Note: the PDK is modified. The flow below ran on IHP SG13G2 with a modified .lib file, in which the cells' delays, pin capacitances and power were randomly rescaled. The results are therefore not those of the original IHP SG13G2. The other PDK files (.lef, .gds, wire RC) are unchanged.

--- src/rtl/fir_mac_sequencer.sv ---
// fir_mac_sequencer: time-multiplexed FIR filter built around a single
// multiply-accumulate unit. Each accepted sample is written into a circular
// delay line. An external coefficient ROM is then stepped once per tap, and
// the scaled sum is presented with a one-cycle output_ready pulse.
// Optional build macro FIR_SATURATE_EN: when defined, the scaled result is
// clamped to the signed DATA_W range. When it is undefined, the result wraps
// to its low DATA_W bits.
module fir_mac_sequencer #(
    parameter int DATA_W    = 24,
    parameter int COEF_W    = 16,
    parameter int NTAPS     = 16,
    parameter int COEF_FRAC = 15
) (
    input  logic                     ck,
    input  logic                     rst,
    input  logic signed [DATA_W-1:0] in,
    input  logic                     input_ready,
    output logic [$clog2(NTAPS)-1:0] coef_addr,
    input  logic signed [COEF_W-1:0] coef_data,
    output logic signed [DATA_W-1:0] out,
    output logic                     output_ready,
    output logic                     busy,
    output logic                     overrun
);

    localparam int AW     = $clog2(NTAPS);
    localparam int PROD_W = DATA_W + COEF_W;
    localparam int ACC_W  = PROD_W + AW;

    localparam logic [AW-1:0] ONE       = AW'(1);
    localparam logic [AW-1:0] LAST_TAP  = AW'(NTAPS - 1);
    localparam logic [AW-1:0] TAPS_MOD  = AW'(NTAPS);

    typedef enum logic [1:0] {
        IDLE,
        MAC,
        DRAIN,
        DONE
    } state_t;

    state_t                    state;
    logic                      prev_rdy;
    logic signed [DATA_W-1:0]  delay_line [NTAPS];
    logic [AW-1:0]             wr_ptr;
    logic [AW-1:0]             base;
    logic [AW-1:0]             k;
    logic signed [DATA_W-1:0]  sample_q;
    logic signed [ACC_W-1:0]   acc;

    logic                      strobe_edge;
    logic [AW-1:0]             rd_idx;
    logic [AW-1:0]             wr_next;
    logic signed [PROD_W-1:0]  product;
    logic signed [ACC_W-1:0]   acc_sum;
    logic signed [DATA_W-1:0]  result;

    // A strobe held high for several cycles counts as a single sample.
    assign strobe_edge = input_ready & ~prev_rdy;

    // The ROM data lags its address by one cycle, so the product always pairs
    // this cycle's coefficient with the sample fetched in the previous cycle.
    assign product = PROD_W'(coef_data) * PROD_W'(sample_q);
    assign acc_sum = acc + ACC_W'(product);

    // Walk backwards from the newest sample, wrapping around the circular buffer.
    always_comb begin
        rd_idx = base - k;
        if (base < k) begin
            rd_idx = base - k + TAPS_MOD;
        end
        wr_next = wr_ptr + ONE;
        if (wr_ptr == LAST_TAP) begin
            wr_next = '0;
        end
    end

`ifdef FIR_SATURATE_EN
    localparam logic signed [ACC_W-1:0] MAX_V = {{(ACC_W-DATA_W+1){1'b0}}, {(DATA_W-1){1'b1}}};
    localparam logic signed [ACC_W-1:0] MIN_V = {{(ACC_W-DATA_W+1){1'b1}}, {(DATA_W-1){1'b0}}};

    logic signed [ACC_W-1:0] scaled;
    assign scaled = acc_sum >>> COEF_FRAC;

    // Clamp the floor-scaled sum into the representable output range.
    always_comb begin
        result = scaled[DATA_W-1:0];
        if (scaled > MAX_V) begin
            result = MAX_V[DATA_W-1:0];
        end else if (scaled < MIN_V) begin
            result = MIN_V[DATA_W-1:0];
        end
    end
`else
    assign result = DATA_W'(acc_sum >>> COEF_FRAC);
`endif

    // Sequencer: capture sample, step through the taps, drain the pipeline, publish.
    always_ff @(posedge ck) begin
        if (rst) begin
            state        <= IDLE;
            prev_rdy     <= 1'b0;
            wr_ptr       <= '0;
            base         <= '0;
            k            <= '0;
            sample_q     <= '0;
            acc          <= '0;
            out          <= '0;
            output_ready <= 1'b0;
            busy         <= 1'b0;
            overrun      <= 1'b0;
            coef_addr    <= '0;
            for (int i = 0; i < NTAPS; i++) begin
                delay_line[i] <= '0;
            end
        end else begin
            prev_rdy     <= input_ready;
            output_ready <= 1'b0;
            if (strobe_edge && (state != IDLE)) begin
                overrun <= 1'b1;
            end
            case (state)
                IDLE: begin
                    if (strobe_edge) begin
                        delay_line[wr_ptr] <= in;
                        base      <= wr_ptr;
                        wr_ptr    <= wr_next;
                        acc       <= '0;
                        k         <= '0;
                        coef_addr <= '0;
                        busy      <= 1'b1;
                        state     <= MAC;
                    end
                end
                MAC: begin
                    sample_q <= delay_line[rd_idx];
                    if (k != '0) begin
                        acc <= acc_sum;
                    end
                    if (k == LAST_TAP) begin
                        state <= DRAIN;
                    end else begin
                        k         <= k + ONE;
                        coef_addr <= k + ONE;
                    end
                end
                DRAIN: begin
                    acc          <= acc_sum;
                    out          <= result;
                    output_ready <= 1'b1;
                    state        <= DONE;
                end
                DONE: begin
                    busy  <= 1'b0;
                    state <= IDLE;
                end
                default: begin
                    busy  <= 1'b0;
                    state <= IDLE;
                end
            endcase
        end
    end

endmodule

--- config.mk ---
export PLATFORM = ihp-sg13g2
export DESIGN_NAME = fir_mac_sequencer
export DESIGN_NICKNAME = d
export VERILOG_FILES = /design/src/rtl/fir_mac_sequencer.sv
export SDC_FILE = /design/constraint.sdc
export NUM_CORES = 2
export LEC_CHECK = 0
export BUFFER_PORTS_ARGS = -buffer_cell sg13g2_buf_2
export CORE_UTILIZATION = 40
export CTS_BUF_LIST = sg13g2_buf_4
export CTS_CLUSTER_SIZE = 5
export DETAILED_ROUTE_END_ITERATION = 8
export LIB_FILES = /design/modified/sg13g2_stdcell_typ_1p20V_25C.lib
export SYNTH_ARGS = -nofsm -noshare
export SYNTH_HDL_FRONTEND = slang
export SYNTH_SLANG_ARGS = --single-unit
--- constraint.sdc ---
create_clock -name ck -period 7.3 [get_ports ck]
set_input_delay 0.365 -clock ck [delete_from_list [all_inputs] [get_ports ck]]
set_output_delay 0.365 -clock ck [all_outputs]
set_load 0.02 [all_outputs]
--- ihp-sg13g2_excerpts/config.mk ---
# Excerpt of ihp-sg13g2/config.mk
# The design's config.mk overrides what is set with ?=.
export DONT_USE_CELLS += \
sg13g2_lgcp_1 \
sg13g2_sighold \
sg13g2_slgcp_1 \
sg13g2_dfrbp_2
export MIN_ROUTING_LAYER    ?= Metal2
export MAX_ROUTING_LAYER    ?= Metal5
--- ihp-sg13g2_excerpts/tech.lef ---
# Excerpt of ihp-sg13g2/lef/sg13g2_tech.lef
LAYER Metal2
  TYPE ROUTING ;
  DIRECTION VERTICAL ;
  PITCH 0.48 ;
  WIDTH 0.20 ;
END Metal2
LAYER Metal3
  TYPE ROUTING ;
  DIRECTION HORIZONTAL ;
  PITCH 0.42 ;
  WIDTH 0.20 ;
END Metal3
LAYER Metal4
  TYPE ROUTING ;
  DIRECTION VERTICAL ;
  PITCH 0.48 ;
  WIDTH 0.20 ;
END Metal4
LAYER Metal5
  TYPE ROUTING ;
  DIRECTION HORIZONTAL ;
  PITCH 0.42 ;
  WIDTH 0.20 ;
END Metal5
# Excerpt of ihp-sg13g2/lef/sg13g2_stdcell.lef
SITE CoreSite
  CLASS CORE ;
  SIZE 0.48 BY 3.78 ;
END CoreSite
--- ihp-sg13g2_excerpts/setRC.tcl ---
# Excerpt of ihp-sg13g2/setRC.tcl
# kohm/um and pF/um, for estimates until the routed wires are extracted.
set_layer_rc -layer Metal2 -resistance 2.53519E-03 -capacitance 1.69121E-04
set_layer_rc -layer Metal3 -resistance 1.54329E-03 -capacitance 1.82832E-04
set_layer_rc -layer Metal4 -resistance 6.31424E-04 -capacitance 1.66454E-04
set_layer_rc -layer Metal5 -resistance 6.84051E-04 -capacitance 8.57431E-05
set_wire_rc -signal -resistance 2.07259E-03 -capacitance 1.73072E-04
set_wire_rc -clock -resistance 2.48603E-03 -capacitance 1.44812E-04
--- ihp-sg13g2_excerpts/modified/cells.lib ---
/* modified .lib (not the original values) */
/* An excerpt, not the whole library; the values are the modified ones that the flow read. It holds,
   for a selection of cell families, the type with the most total area after synthesis. Some cells
   of the worst setup path after synthesis are included. Some of that path's arcs have their delay
   table, with only the index points near the path's slews and loads. Of an arc's conditions, only
   those that set its delay on the path are kept. Further tables are examples, with their first few
   index points only. Everything else is left out. */
/* /design/modified/sg13g2_stdcell_typ_1p20V_25C.lib (modified) */
library (sg13g2_stdcell_typ_1p20V_25C) {
  delay_model : table_lookup;
  capacitive_load_unit (1,pf);
  leakage_power_unit : "1pW";
  time_unit : "1ns";
  voltage_unit : "1V";
  input_threshold_pct_fall : 50;
  input_threshold_pct_rise : 50;
  nom_voltage : 1.2;
  output_threshold_pct_fall : 50;
  output_threshold_pct_rise : 50;
  slew_lower_threshold_pct_fall : 20;
  slew_lower_threshold_pct_rise : 20;
  slew_upper_threshold_pct_fall : 80;
  slew_upper_threshold_pct_rise : 80;
  power_lut_template (POWER_7x7ds1) {
    variable_1 : input_transition_time;
    variable_2 : total_output_net_capacitance;
  }
  lu_table_template (TIMING_DELAY_7x7ds1) {
    variable_1 : input_net_transition;
    variable_2 : total_output_net_capacitance;
  }
  power_lut_template (passive_POWER_7x1ds1) {
    variable_1 : input_transition_time;
  }
  cell (sg13g2_a21oi_1) {
    area : 9.072;
    cell_leakage_power : 140.807;
    pin (Y) {
      direction : "output";
      function : "!((A1*A2)+B1)";
      max_capacitance : 0.3;
    }
    pin (A1) {
      direction : "input";
      capacitance : 0.00310434;
    }
    pin (A2) {
      direction : "input";
      capacitance : 0.00314097;
    }
    pin (B1) {
      direction : "input";
      capacitance : 0.00296464;
    }
  }
  cell (sg13g2_a221oi_1) {
    area : 14.5152;
    pin (Y) {
      direction : "output";
      function : "!((A1*A2)+(B1*B2)+C1)";
      max_capacitance : 0.3;
      timing () {
        related_pin : "A1";
        timing_sense : negative_unate;
        timing_type : combinational;
        when : "(A2 * B1 * !B2 * !C1)";
        cell_rise (TIMING_DELAY_7x7ds1) {
          index_1 ("0.0186, 0.0966");
          index_2 ("0.001, 0.0234");
          values ( \
            "0.120673, 0.347305", \
            "0.152705, 0.381714" \
          );
        }
      }
    }
    pin (A1) {
      direction : "input";
      capacitance : 0.00305555;
    }
    pin (A2) {
      direction : "input";
      capacitance : 0.00309254;
    }
    pin (B1) {
      direction : "input";
      capacitance : 0.00301227;
    }
    pin (B2) {
      direction : "input";
      capacitance : 0.00311121;
    }
    pin (C1) {
      direction : "input";
      capacitance : 0.00294158;
    }
  }
  cell (sg13g2_and2_1) {
    area : 9.072;
    cell_leakage_power : 122.473;
    pin (X) {
      direction : "output";
      function : "(A*B)";
      max_capacitance : 0.3;
      timing () {
        related_pin : "A";
        timing_sense : positive_unate;
        timing_type : combinational;
        cell_rise (TIMING_DELAY_7x7ds1) {
          index_1 ("0.0186, 0.0966");
          index_2 ("0.001, 0.0234, 0.039");
          values ( \
            "0.0656345, 0.133731, 0.176997", \
            "0.0975023, 0.166563, 0.209753" \
          );
        }
      }
    }
    pin (A) {
      direction : "input";
      capacitance : 0.00269511;
    }
    pin (B) {
      direction : "input";
      capacitance : 0.00268829;
    }
  }
  cell (sg13g2_buf_1) {
    area : 7.2576;
    cell_leakage_power : 97.079;
    pin (X) {
      direction : "output";
      function : "A";
      max_capacitance : 0.3;
    }
    pin (A) {
      direction : "input";
      capacitance : 0.00330455;
    }
  }
  cell (sg13g2_buf_8) {
    area : 23.5872;
    pin (X) {
      direction : "output";
      function : "A";
      max_capacitance : 2.4;
      timing () {
        related_pin : "A";
        timing_sense : positive_unate;
        timing_type : combinational;
        cell_rise (TIMING_DELAY_7x7ds1) {
          index_1 ("0.0186, 0.0966");
          index_2 ("0.001, 0.1872");
          values ( \
            "0.0709554, 0.163463", \
            "0.118972, 0.212973" \
          );
        }
      }
    }
    pin (A) {
      direction : "input";
      capacitance : 0.012506;
    }
  }
  cell (sg13g2_dfrbpq_1) {
    area : 48.9888;
    cell_leakage_power : 484.99;
    pin (Q) {
      direction : "output";
      function : "IQ";
      max_capacitance : 0.3;
      timing () {
        related_pin : "CLK";
        timing_sense : non_unate;
        timing_type : rising_edge;
        cell_rise (TIMING_DELAY_7x7ds1) {
          index_1 ("0.0186, 0.0966");
          index_2 ("0.001, 0.0234");
          values ( \
            "0.209458, 0.296885", \
            "0.259803, 0.348001" \
          );
        }
      }
    }
    pin (CLK) {
      direction : "input";
      capacitance : 0.00279738;
      internal_power () {
        rise_power (passive_POWER_7x1ds1) {
          index_1 ("0.0186, 0.0966");
          values ( \
            "0.0180063, 0.0173766" \
          );
        }
      }
    }
    pin (D) {
      direction : "input";
      capacitance : 0.00143382;
    }
    pin (RESET_B) {
      direction : "input";
      capacitance : 0.00513753;
    }
    ff (IQ,IQN) {
      clear : "RESET_B'";
      clocked_on : "CLK";
      next_state : "D";
    }
  }
  cell (sg13g2_inv_1) {
    area : 5.4432;
    cell_leakage_power : 37.1719;
    pin (Y) {
      direction : "output";
      function : "!(A)";
      max_capacitance : 0.3;
      timing () {
        related_pin : "A";
        timing_sense : negative_unate;
        timing_type : combinational;
        cell_rise (TIMING_DELAY_7x7ds1) {
          index_1 ("0.0186, 0.0966");
          index_2 ("0.001, 0.0234");
          values ( \
            "0.0353713, 0.146023", \
            "0.0685134, 0.219092" \
          );
        }
      }
    }
    pin (A) {
      direction : "input";
      capacitance : 0.00372769;
    }
  }
  cell (sg13g2_mux4_1) {
    area : 38.1024;
    cell_leakage_power : 548.67;
    pin (X) {
      direction : "output";
      function : "(A0*(!S0*!S1))+(A1*(S0*!S1))+(A2*(!S0*S1))+(A3*(S0*S1))";
      max_capacitance : 0.3;
      timing () {
        related_pin : "A0";
        timing_sense : positive_unate;
        timing_type : combinational;
        cell_rise (TIMING_DELAY_7x7ds1) {
          index_1 ("0.0186, 0.0966, 0.174");
          index_2 ("0.001, 0.0234, 0.039");
          values ( \
            "0.151242, 0.238893, 0.288356", \
            "0.187491, 0.275289, 0.324772", \
            "0.217803, 0.306645, 0.35615" \
          );
        }
      }
    }
    pin (A0) {
      direction : "input";
      capacitance : 0.00311629;
    }
    pin (A1) {
      direction : "input";
      capacitance : 0.00309091;
    }
    pin (A2) {
      direction : "input";
      capacitance : 0.00311478;
    }
    pin (A3) {
      direction : "input";
      capacitance : 0.00318395;
    }
    pin (S0) {
      direction : "input";
      capacitance : 0.00923863;
    }
    pin (S1) {
      direction : "input";
      capacitance : 0.00562022;
    }
  }
  cell (sg13g2_nand2_1) {
    area : 7.2576;
    cell_leakage_power : 82.0581;
    pin (Y) {
      direction : "output";
      function : "!(A*B)";
      max_capacitance : 0.3;
      timing () {
        related_pin : "B";
        timing_sense : negative_unate;
        timing_type : combinational;
        cell_fall (TIMING_DELAY_7x7ds1) {
          index_1 ("0.0966, 0.174");
          index_2 ("0.001, 0.0234, 0.039");
          values ( \
            "0.085363, 0.236036, 0.328225", \
            "0.105779, 0.280793, 0.377523" \
          );
        }
      }
      internal_power () {
        related_pin : "B";
        rise_power (POWER_7x7ds1) {
          index_1 ("0.0186, 0.0966, 0.174");
          index_2 ("0.001, 0.0234");
          values ( \
            "0.00320331, 0.00344559", \
            "0.00295279, 0.00322205", \
            "0.00314384, 0.00312078" \
          );
        }
      }
    }
    pin (A) {
      direction : "input";
      capacitance : 0.00308795;
    }
    pin (B) {
      direction : "input";
      capacitance : 0.00318659;
    }
  }
  cell (sg13g2_nor2_1) {
    area : 7.2576;
    cell_leakage_power : 53.9003;
    pin (Y) {
      direction : "output";
      function : "!(A+B)";
      max_capacitance : 0.3;
    }
    pin (A) {
      direction : "input";
      capacitance : 0.00316231;
    }
    pin (B) {
      direction : "input";
      capacitance : 0.00303582;
    }
  }
  cell (sg13g2_nor4_1) {
    area : 10.8864;
    pin (Y) {
      direction : "output";
      function : "!(A+B+C+D)";
      max_capacitance : 0.3;
      timing () {
        related_pin : "A";
        timing_sense : negative_unate;
        timing_type : combinational;
        cell_rise (TIMING_DELAY_7x7ds1) {
          index_1 ("0.0186, 0.0966");
          index_2 ("0.001, 0.0234");
          values ( \
            "0.104283, 0.344342", \
            "0.127045, 0.367806" \
          );
        }
      }
    }
    pin (A) {
      direction : "input";
      capacitance : 0.00310622;
    }
    pin (B) {
      direction : "input";
      capacitance : 0.00312312;
    }
    pin (C) {
      direction : "input";
      capacitance : 0.00309122;
    }
    pin (D) {
      direction : "input";
      capacitance : 0.00294589;
    }
  }
  cell (sg13g2_o21ai_1) {
    area : 9.072;
    cell_leakage_power : 124.107;
    pin (Y) {
      direction : "output";
      function : "!((A1+A2)*B1)";
      max_capacitance : 0.3;
      timing () {
        related_pin : "A2";
        timing_sense : negative_unate;
        timing_type : combinational;
        cell_fall (TIMING_DELAY_7x7ds1) {
          index_1 ("0.0966, 0.174");
          index_2 ("0.001, 0.0234");
          values ( \
            "0.0957254, 0.258174", \
            "0.115165, 0.302408" \
          );
        }
      }
    }
    pin (A1) {
      direction : "input";
      capacitance : 0.00367499;
    }
    pin (A2) {
      direction : "input";
      capacitance : 0.00364125;
    }
    pin (B1) {
      direction : "input";
      capacitance : 0.0034985;
    }
  }
  cell (sg13g2_or2_1) {
    area : 9.072;
    cell_leakage_power : 85.0223;
    pin (X) {
      direction : "output";
      function : "(A+B)";
      max_capacitance : 0.3;
      timing () {
        related_pin : "A";
        timing_sense : positive_unate;
        timing_type : combinational;
        cell_rise (TIMING_DELAY_7x7ds1) {
          index_1 ("0.0186, 0.0966");
          index_2 ("0.001, 0.0234");
          values ( \
            "0.0518574, 0.112554", \
            "0.086048, 0.147226" \
          );
        }
      }
    }
    pin (A) {
      direction : "input";
      capacitance : 0.00264156;
    }
    pin (B) {
      direction : "input";
      capacitance : 0.00245792;
    }
  }
  cell (sg13g2_tiehi) {
    area : 7.2576;
    cell_leakage_power : 35.4203;
    pin (L_HI) {
      direction : "output";
      function : "1";
    }
  }
  cell (sg13g2_xnor2_1) {
    area : 14.5152;
    cell_leakage_power : 112.965;
    pin (Y) {
      direction : "output";
      function : "!(A^B)";
      max_capacitance : 0.3;
      timing () {
        related_pin : "B";
        timing_sense : positive_unate;
        timing_type : combinational;
        when : "A";
        cell_rise (TIMING_DELAY_7x7ds1) {
          index_1 ("0.0966, 0.174, 0.3294");
          index_2 ("0.001, 0.0234");
          values ( \
            "0.100331, 0.168662", \
            "0.121679, 0.190904", \
            "0.151833, 0.223555" \
          );
        }
      }
      internal_power () {
        related_pin : "B";
        rise_power (POWER_7x7ds1) {
          index_1 ("0.0186, 0.0966, 0.174");
          index_2 ("0.001, 0.0234, 0.039");
          values ( \
            "0.0111365, 0.0110902, 0.0108376", \
            "0.0106645, 0.0108852, 0.0108315", \
            "0.0106723, 0.0109047, 0.0108277" \
          );
        }
      }
    }
    pin (A) {
      direction : "input";
      capacitance : 0.00685858;
    }
    pin (B) {
      direction : "input";
      capacitance : 0.00620774;
    }
  }
}
(results with the modified .lib)
# == Word level (Yosys, flattened, before mapping) ==
# Memories as Yosys holds them, arrays and structs flattened. A register that Yosys moved wholly into a read port is not among the register bits.
# Index checks and enable logic that the tools add are counted.
# totals
ff_bits,86
ramBits,384
input_bits,43
memories,1
# mem_list
memory,depth,word_bits,read_ports,rd_ports_with_merged_regs,write_ports,line,text
delay_line,16,24,1,1,16,43,logic signed [DATA_W-1:0] delay_line [NTAPS];
# op_classes
add_sub_neg,4
n_mul,1
n_eq_ne,9
muxes,22
bitwise,2
n_reduce_logical,13
# op_table
operator,count
44-bit case mux with 3 select lines,1
44-bit 2-to-1 mux,2
44-bit by 40-bit adder with 44-bit output,1
16-bit by 24-bit multiplier with 40-bit output,1
24-bit 2-to-1 mux,1
24-bit OR reduction,1
4-bit 2-to-1 mux,4
1-bit 2-to-1 mux,9
"4-bit by 1-bit adder with 4-bit output, second input constant",2
"4-bit == test, second input constant",2
"2-bit != test, second input constant",4
2-bit case mux with 4 select lines,1
4-bit case mux with 2 select lines,1
2-bit AND reduction,3
3-bit AND reduction,2
2-bit nonzero test,3
"2-bit == test, second input constant",2
2-bit 2-to-1 mux,2
4-bit nonzero test,1
4-bit subtractor,1
3-bit nonzero test,1
"2-bit by 1-bit == test with 1-bit output, second input constant",1
2-bit zero test,1
1-bit case mux with 2 select lines,1
other kinds (3),3

# == Longest topological paths before layout ==
# depth
depth_word,8
ltp_mapped,41

# == Worst setup path before layout ==
# OpenSTA, ideal clock, no wires.
# synth_path
kind,input -> register
startpoint,input port coef_data[2]
endpoint,register acc[38]
setup_time_ns,0.186
arrival_time_ns,5.751
required_ns,7.114
slack_ns,1.363
path_stages,38
n_path_buf,8
path_cell_list,buf_8 > buf_8 > nand4_1 > o21ai_1 > buf_1 > nand2_1 > a221oi_1 > xnor2_1 > xnor2_1 > o21ai_1 > a22oi_1 > nor4_1 > a221oi_1 > buf_4 > or4_1 > buf_4 > nand4_1 > nand4_1 > (+2 left out) > o21ai_1 > a21oi_1 > o21ai_1 > buf_2 > a21oi_2 > o21ai_1 > a21oi_2 > o21ai_1 > a22oi_1 > o21ai_1 > a21o_2 > a22oi_1 > o21ai_1 > buf_2 > a22oi_1 > o21ai_1 > xnor2_1 > o21ai_1
# synth_between
elab_chain_len,4
# synth_rtl
element,line,text
from (decl),19,"input logic signed [COEF_W-1:0] coef_data,"
16-bit by 24-bit multiplier with 40-bit output (*),62,assign product = PROD_W'(coef_data) * PROD_W'(sample_q);
44-bit by 40-bit adder with 44-bit output (*),63,assign acc_sum = acc + ACC_W'(product);
44-bit 2-to-1 mux,136,if (k != '0) begin
44-bit case mux with 3 select lines (*),121,case (state)
to (signal assigned),137,acc <= acc_sum;
to (signal assigned),147,acc <= acc_sum;
to (decl),48,logic signed [ACC_W-1:0] acc;
# Every way passes the cells marked *; elsewhere a longest branch is shown, timed or not. The select of a mux whose other input is x is not followed.
# A chain may end at the register's enable or synchronous reset.

# == Worst setup path after layout ==
# layout_path
startpoint,register sample_q[14] (read register of delay_line)
endpoint,register acc[38]
# layout_between
elab_chain_len,4
# layout_rtl
element,line,text
from (decl),47,logic signed [DATA_W-1:0] sample_q;
16-bit by 24-bit multiplier with 40-bit output (*),62,
44-bit by 40-bit adder with 44-bit output (*),63,
44-bit 2-to-1 mux,136,
44-bit case mux with 3 select lines (*),121,
# Marks and branches as above.

# == Cells and area after synthesis, for the excerpt's cell types ==
# synth_cell_usage
cell,count,area_um2
dfrbpq_1,489,23955.5
nand2_1,1414,10262.2
xnor2_1,639,9275.2
o21ai_1,813,7375.5
mux4_1,120,4572.3
buf_1,435,3157.1
nor2_1,382,2772.4
a21oi_1,281,2549.2
buf_8,55,1297.3
and2_1,117,1061.4
or2_1,95,861.8
inv_1,132,718.5
a221oi_1,43,624.2
nor4_1,12,130.6
tiehi,1,7.3
types not in the excerpt (25),1031,12387.2
total,6059,81007.9

# == Worst setup path after synthesis, arc by arc ==
# OpenSTA, ideal clock, no wires.
# synth_launch
kind,input -> register
port_arrival_ns,0.3650
# synth_arcs
cell,pins,edge_in_out,input_transition_ns,fanout,output_load_pF,arc_delay_ns,out_arrival_ns
buf_8,A -> X,rise -> rise,0.0000,5,0.0259,0.0718,0.4368
buf_8,A -> X,rise -> rise,0.0324,10,0.0552,0.1065,0.5433
nand4_1,D -> Y,rise -> fall,0.0522,1,0.0034,0.1620,0.7053
o21ai_1,B1 -> Y,fall -> rise,0.1140,1,0.0034,0.0972,0.8025
buf_1,A -> X,rise -> rise,0.1253,7,0.0312,0.2274,1.0300
nand2_1,B -> Y,rise -> fall,0.1723,2,0.0060,0.1441,1.1740
a221oi_1,A1 -> Y,fall -> rise,0.0947,1,0.0069,0.2122,1.3862
xnor2_1,A -> Y,rise -> rise,0.1810,1,0.0062,0.1429,1.5291
xnor2_1,B -> Y,rise -> fall,0.0966,5,0.0181,0.1485,1.6776
o21ai_1,A1 -> Y,fall -> rise,0.1322,1,0.0033,0.1845,1.8621
a22oi_1,B1 -> Y,rise -> fall,0.1209,2,0.0058,0.1056,1.9677
nor4_1,A -> Y,fall -> rise,0.0941,2,0.0094,0.2163,2.1841
(+14 left out),-,-,-,-,-,-,-
a21oi_2,A2 -> Y,rise -> fall,0.1541,4,0.0134,0.1285,4.1476
o21ai_1,A1 -> Y,fall -> rise,0.0815,2,0.0065,0.1976,4.3452
a22oi_1,A2 -> Y,rise -> fall,0.1593,1,0.0034,0.1213,4.4665
o21ai_1,A2 -> Y,fall -> rise,0.0731,2,0.0059,0.1757,4.6422
a21o_2,A2 -> X,rise -> rise,0.1549,2,0.0102,0.1799,4.8222
a22oi_1,B1 -> Y,rise -> fall,0.0466,2,0.0069,0.0837,4.9059
o21ai_1,A2 -> Y,fall -> rise,0.1083,1,0.0039,0.1720,5.0779
buf_2,A -> X,rise -> rise,0.1338,4,0.0172,0.1658,5.2438
a22oi_1,B1 -> Y,rise -> fall,0.0641,1,0.0034,0.0737,5.3174
o21ai_1,A2 -> Y,fall -> rise,0.0976,1,0.0062,0.1936,5.5110
xnor2_1,B -> Y,rise -> rise,0.1636,2,0.0070,0.1374,5.6484
o21ai_1,A2 -> Y,rise -> fall,0.1092,1,0.0014,0.1022,5.7506
# synth_path_end
arrival_time_ns,5.7506
required_ns,7.1140
slack_ns,1.3634

(results with the modified .lib)
==> metrics.cfg <==
[outcome]
status=finished with violations
failed_checks=max-fanout violations

[placement]
place_inst=6591
port-buffer-count=73
gp_congestion=0.460
dpl.hpwl_um=138000

[setup_path]
cpPeakStageDelay_ns=0.43
slowest_stage=dfrbpq_1
cp_common_cell=o21ai_1
cp.required_ns=7.89
end_kind=register
startpoint=sample_q[14]$_SDFFE_PP0P_
path_delay_family=compound AO/OA/AOI/OAI gates
cp_max_fo=8
regToRegStartpoint=sample_q[14]$_SDFFE_PP0P_
startpoint_type=register
cp_data_arrival_time_ns=7.38
path_class=register to register
critPathBufInv=5

[layout]
area_delta_synth_final_pct=7.12
fillers=12600
drive_above_1_share_pct=5.42
instances_no_fill=6861
n_antenna_cell=0
final_nets=6889
post-route-util_pct=43.3

[detailed_routing]
drc=0
drt-pass1-iter-count=5
detail-route-antenna-nets=0
wl_um=173000
wl_per_cell_um=25.2
wl_metal3_um=73400
wl_metal2_um=91300
vias_per_cell=6.06
wl_metal4_um=7910
via_count=41600
drtIter0Drc=2454

[synth]
synth_seq_cells=489
yosys_warnings=1
syn_inst=6059
synth_area_leader_cell=dfrbpq_1
syn_avg_cell_area_um2=13.4
netlist_area_um2=81000
synth.distinct_cells=40
yosys-top-cells-area=dfrbpq_1 (30%), nand2_1 (13%), xnor2_1 (11%)
ys_seq_area_share_pct=29.6
yosys.area.top_type_share_pct=29.6

[floorplanning]
ios=74
core-area_um2=201000
die_area_um2=235000
fp.dieW_um=485
initial_utilization_pct=40.4
num_rows=118
fp.dieH_um=485
nWellTaps=0

[global_route]
grtUsagemetal3_pct=14.5
grt_pass1_wl_um=267000
antenna_found_initial=1
first_global_vias=40200
overflow=0
grt_usage_pct=9.27
grt_util_metal2_pct=22.9
grt_use_metal4_pct=0.486
grt-busiest-layer=Metal2
grt_max_degree=17

[pwr]
leakage_nw=4820
p_per_area_nw_per_um2=113
ir_drop_mv=6.28

[sta]
finalClockSkew_ns=0.0608
maxSlewViolCount=0
min_period_over_period_pct=93.0
setup_viol=0
timing.fmax_ghz=0.147
worstMarginPinSlew_ns=0.956
hold_viol=0
hold_slack_ns=0.292
min_period_ns=6.79
drv_fanout=1
relSlewSlack_pct=61.9

[clock_tree]
cts_buffers=116
path_clk_slew_ns=0.06
htree_levels=4
cts_tree=done
clock_sinks=489
clkLatencyLatePin_ns=0.82
clockRootBuffer=buf_4
clockBufferDepth=3

[job]
drv_cap=0

[min_path]
worstHoldStart=input_ready
min_path_type=input port to register

==> report_power, final <==
part / total, W / switching [W] / internal, W
Clock: 0.00146 / 0.000746 / 0.000714
Sequential: 0.00611 / 0.0000608 / 0.00604
Combinational: 0.00224 / 0.00118 / 0.00106
Total: 0.00981 / 0.00199 / 0.00782
==> synth_stat cells (all sizes together) <==
cell type / number
nor3: 49
nor4: 12
o21ai: 813
a22oi: 135
tiehi: 1
dfrbpq: 489
mux2: 8
nor2: 383
inv: 139
nand2b: 83
and3: 24
or4: 4
nand3: 79
a21oi: 295
or3: 27
or2: 95
a221oi: 43
mux4: 120
and2: 117
nand2: 1438
nand4: 81
xor2: 192
buf: 615
and4: 12
a21o: 96
xnor2: 639
nand3b: 15
nor2b: 55
==> final cells by class <==
| type | instances | area, um2 | share of cell area [%] |
|---|---|---|---|
| Multi-Input combinational cell | 4815 | 50100 | 57.7 |
| Sequential cell | 489 | 24000 | 27.6 |
| Timing Repair Buffer | 796 | 6520 | 7.51 |
| Tie cell | 489 | 3550 | 4.09 |
| Clock buffer | 129 | 1870 | 2.16 |
| Inverter | 139 | 778 | 0.897 |
| Clock inverter | 4 | 23.6 | 0.0272 |
==> worst min-delay path, cell delays in order <==
cell and delay [ns]:
dlygate4sd3_1 0.47, buf_2 0.16, nor2b_1 0.09
==> timing repair <==
item	CTS	global route
setup endpoints to repair	0	11
hold buffers	25	1
gates resized for setup	0	83
setup buffers	0	111
hold endpoints to repair	140	15
==> kinds of logic (layout without fill, tap and decap cells) <==
logic type,count (synthesis),in the layout,share of synthesized area (%)
and+or+nand+nor,2474,2474,24.4
muxes,128,128,5.82
buffers and inverters,754,1068,8.72
other,1,489,0.00896
AOI/OAI and AO/OA,1382,1382,16.6
DFF,489,489,29.6
xor gates and xnor gates,831,831,14.9
==> flip-flops by register name, indices dropped and copies added, names as in the netlist <==
name and count:
prev_rdy 1, delay_line 384, sample_q 24, output_ready 1
overrun 1, acc 39, base 4, wr_ptr 4
out 24, k 4, state 2, busy 1
==> stage by stage <==
step	power, W	cell area [um2]	setup TNS (ns)	worst slack (ns)
2_1_floorplan	0.00802	84600	0	1.36
3_3_place_gp	0.00835	83300	0	0.127
3_5_place_dp	0.00838	83300	0	0.0573
4_1_cts	0.00977	85600	0	0.0412
5_1_grt	0.0101	86800	-0.130	-0.0518
6_report	0.00981	86800	0	0.514
==> layer usage <==
layer,vias up,share of wire (%)
Metal5,-,0.0041
Metal4,2,4.6
Metal3,1095,43
Metal2,18800,53
Metal1,21600,-
==> cell usage in the layout, fill, tap and decap left out, drive strengths merged <==
cell type       n
dlygate4sd3    26
a221oi         43
a21o           96
nand2b         83
buf           899
nand3b         15
or4             4
nor3           49
dfrbpq        489
nand4          81
or2            95
nor2b          55
a22oi         135
or3            27
and4           12
tiehi         489
nor2          383
nand2        1438
mux2            8
mux4          120
xor2          192
nand3          79
o21ai         813
xnor2         639
inv           143
and3           24
nor4           12
and2          117
a21oi         295
==> path summary, 6_finish.rpt <==
check | endpoint | slack (ns) | depth (start not counted)
max | acc[38]$_SDFFE_PP0P_ | 0.51 | 34
min | prev_rdy$_SDFF_PP0_ | 0.29 | 3
max reg2reg | acc[38]$_SDFFE_PP0P_ | 0.51 | 34
min reg2reg | out[16]$_SDFFE_PP0P_ | 0.40 | 2
Power figures use the tool's default switching activity.
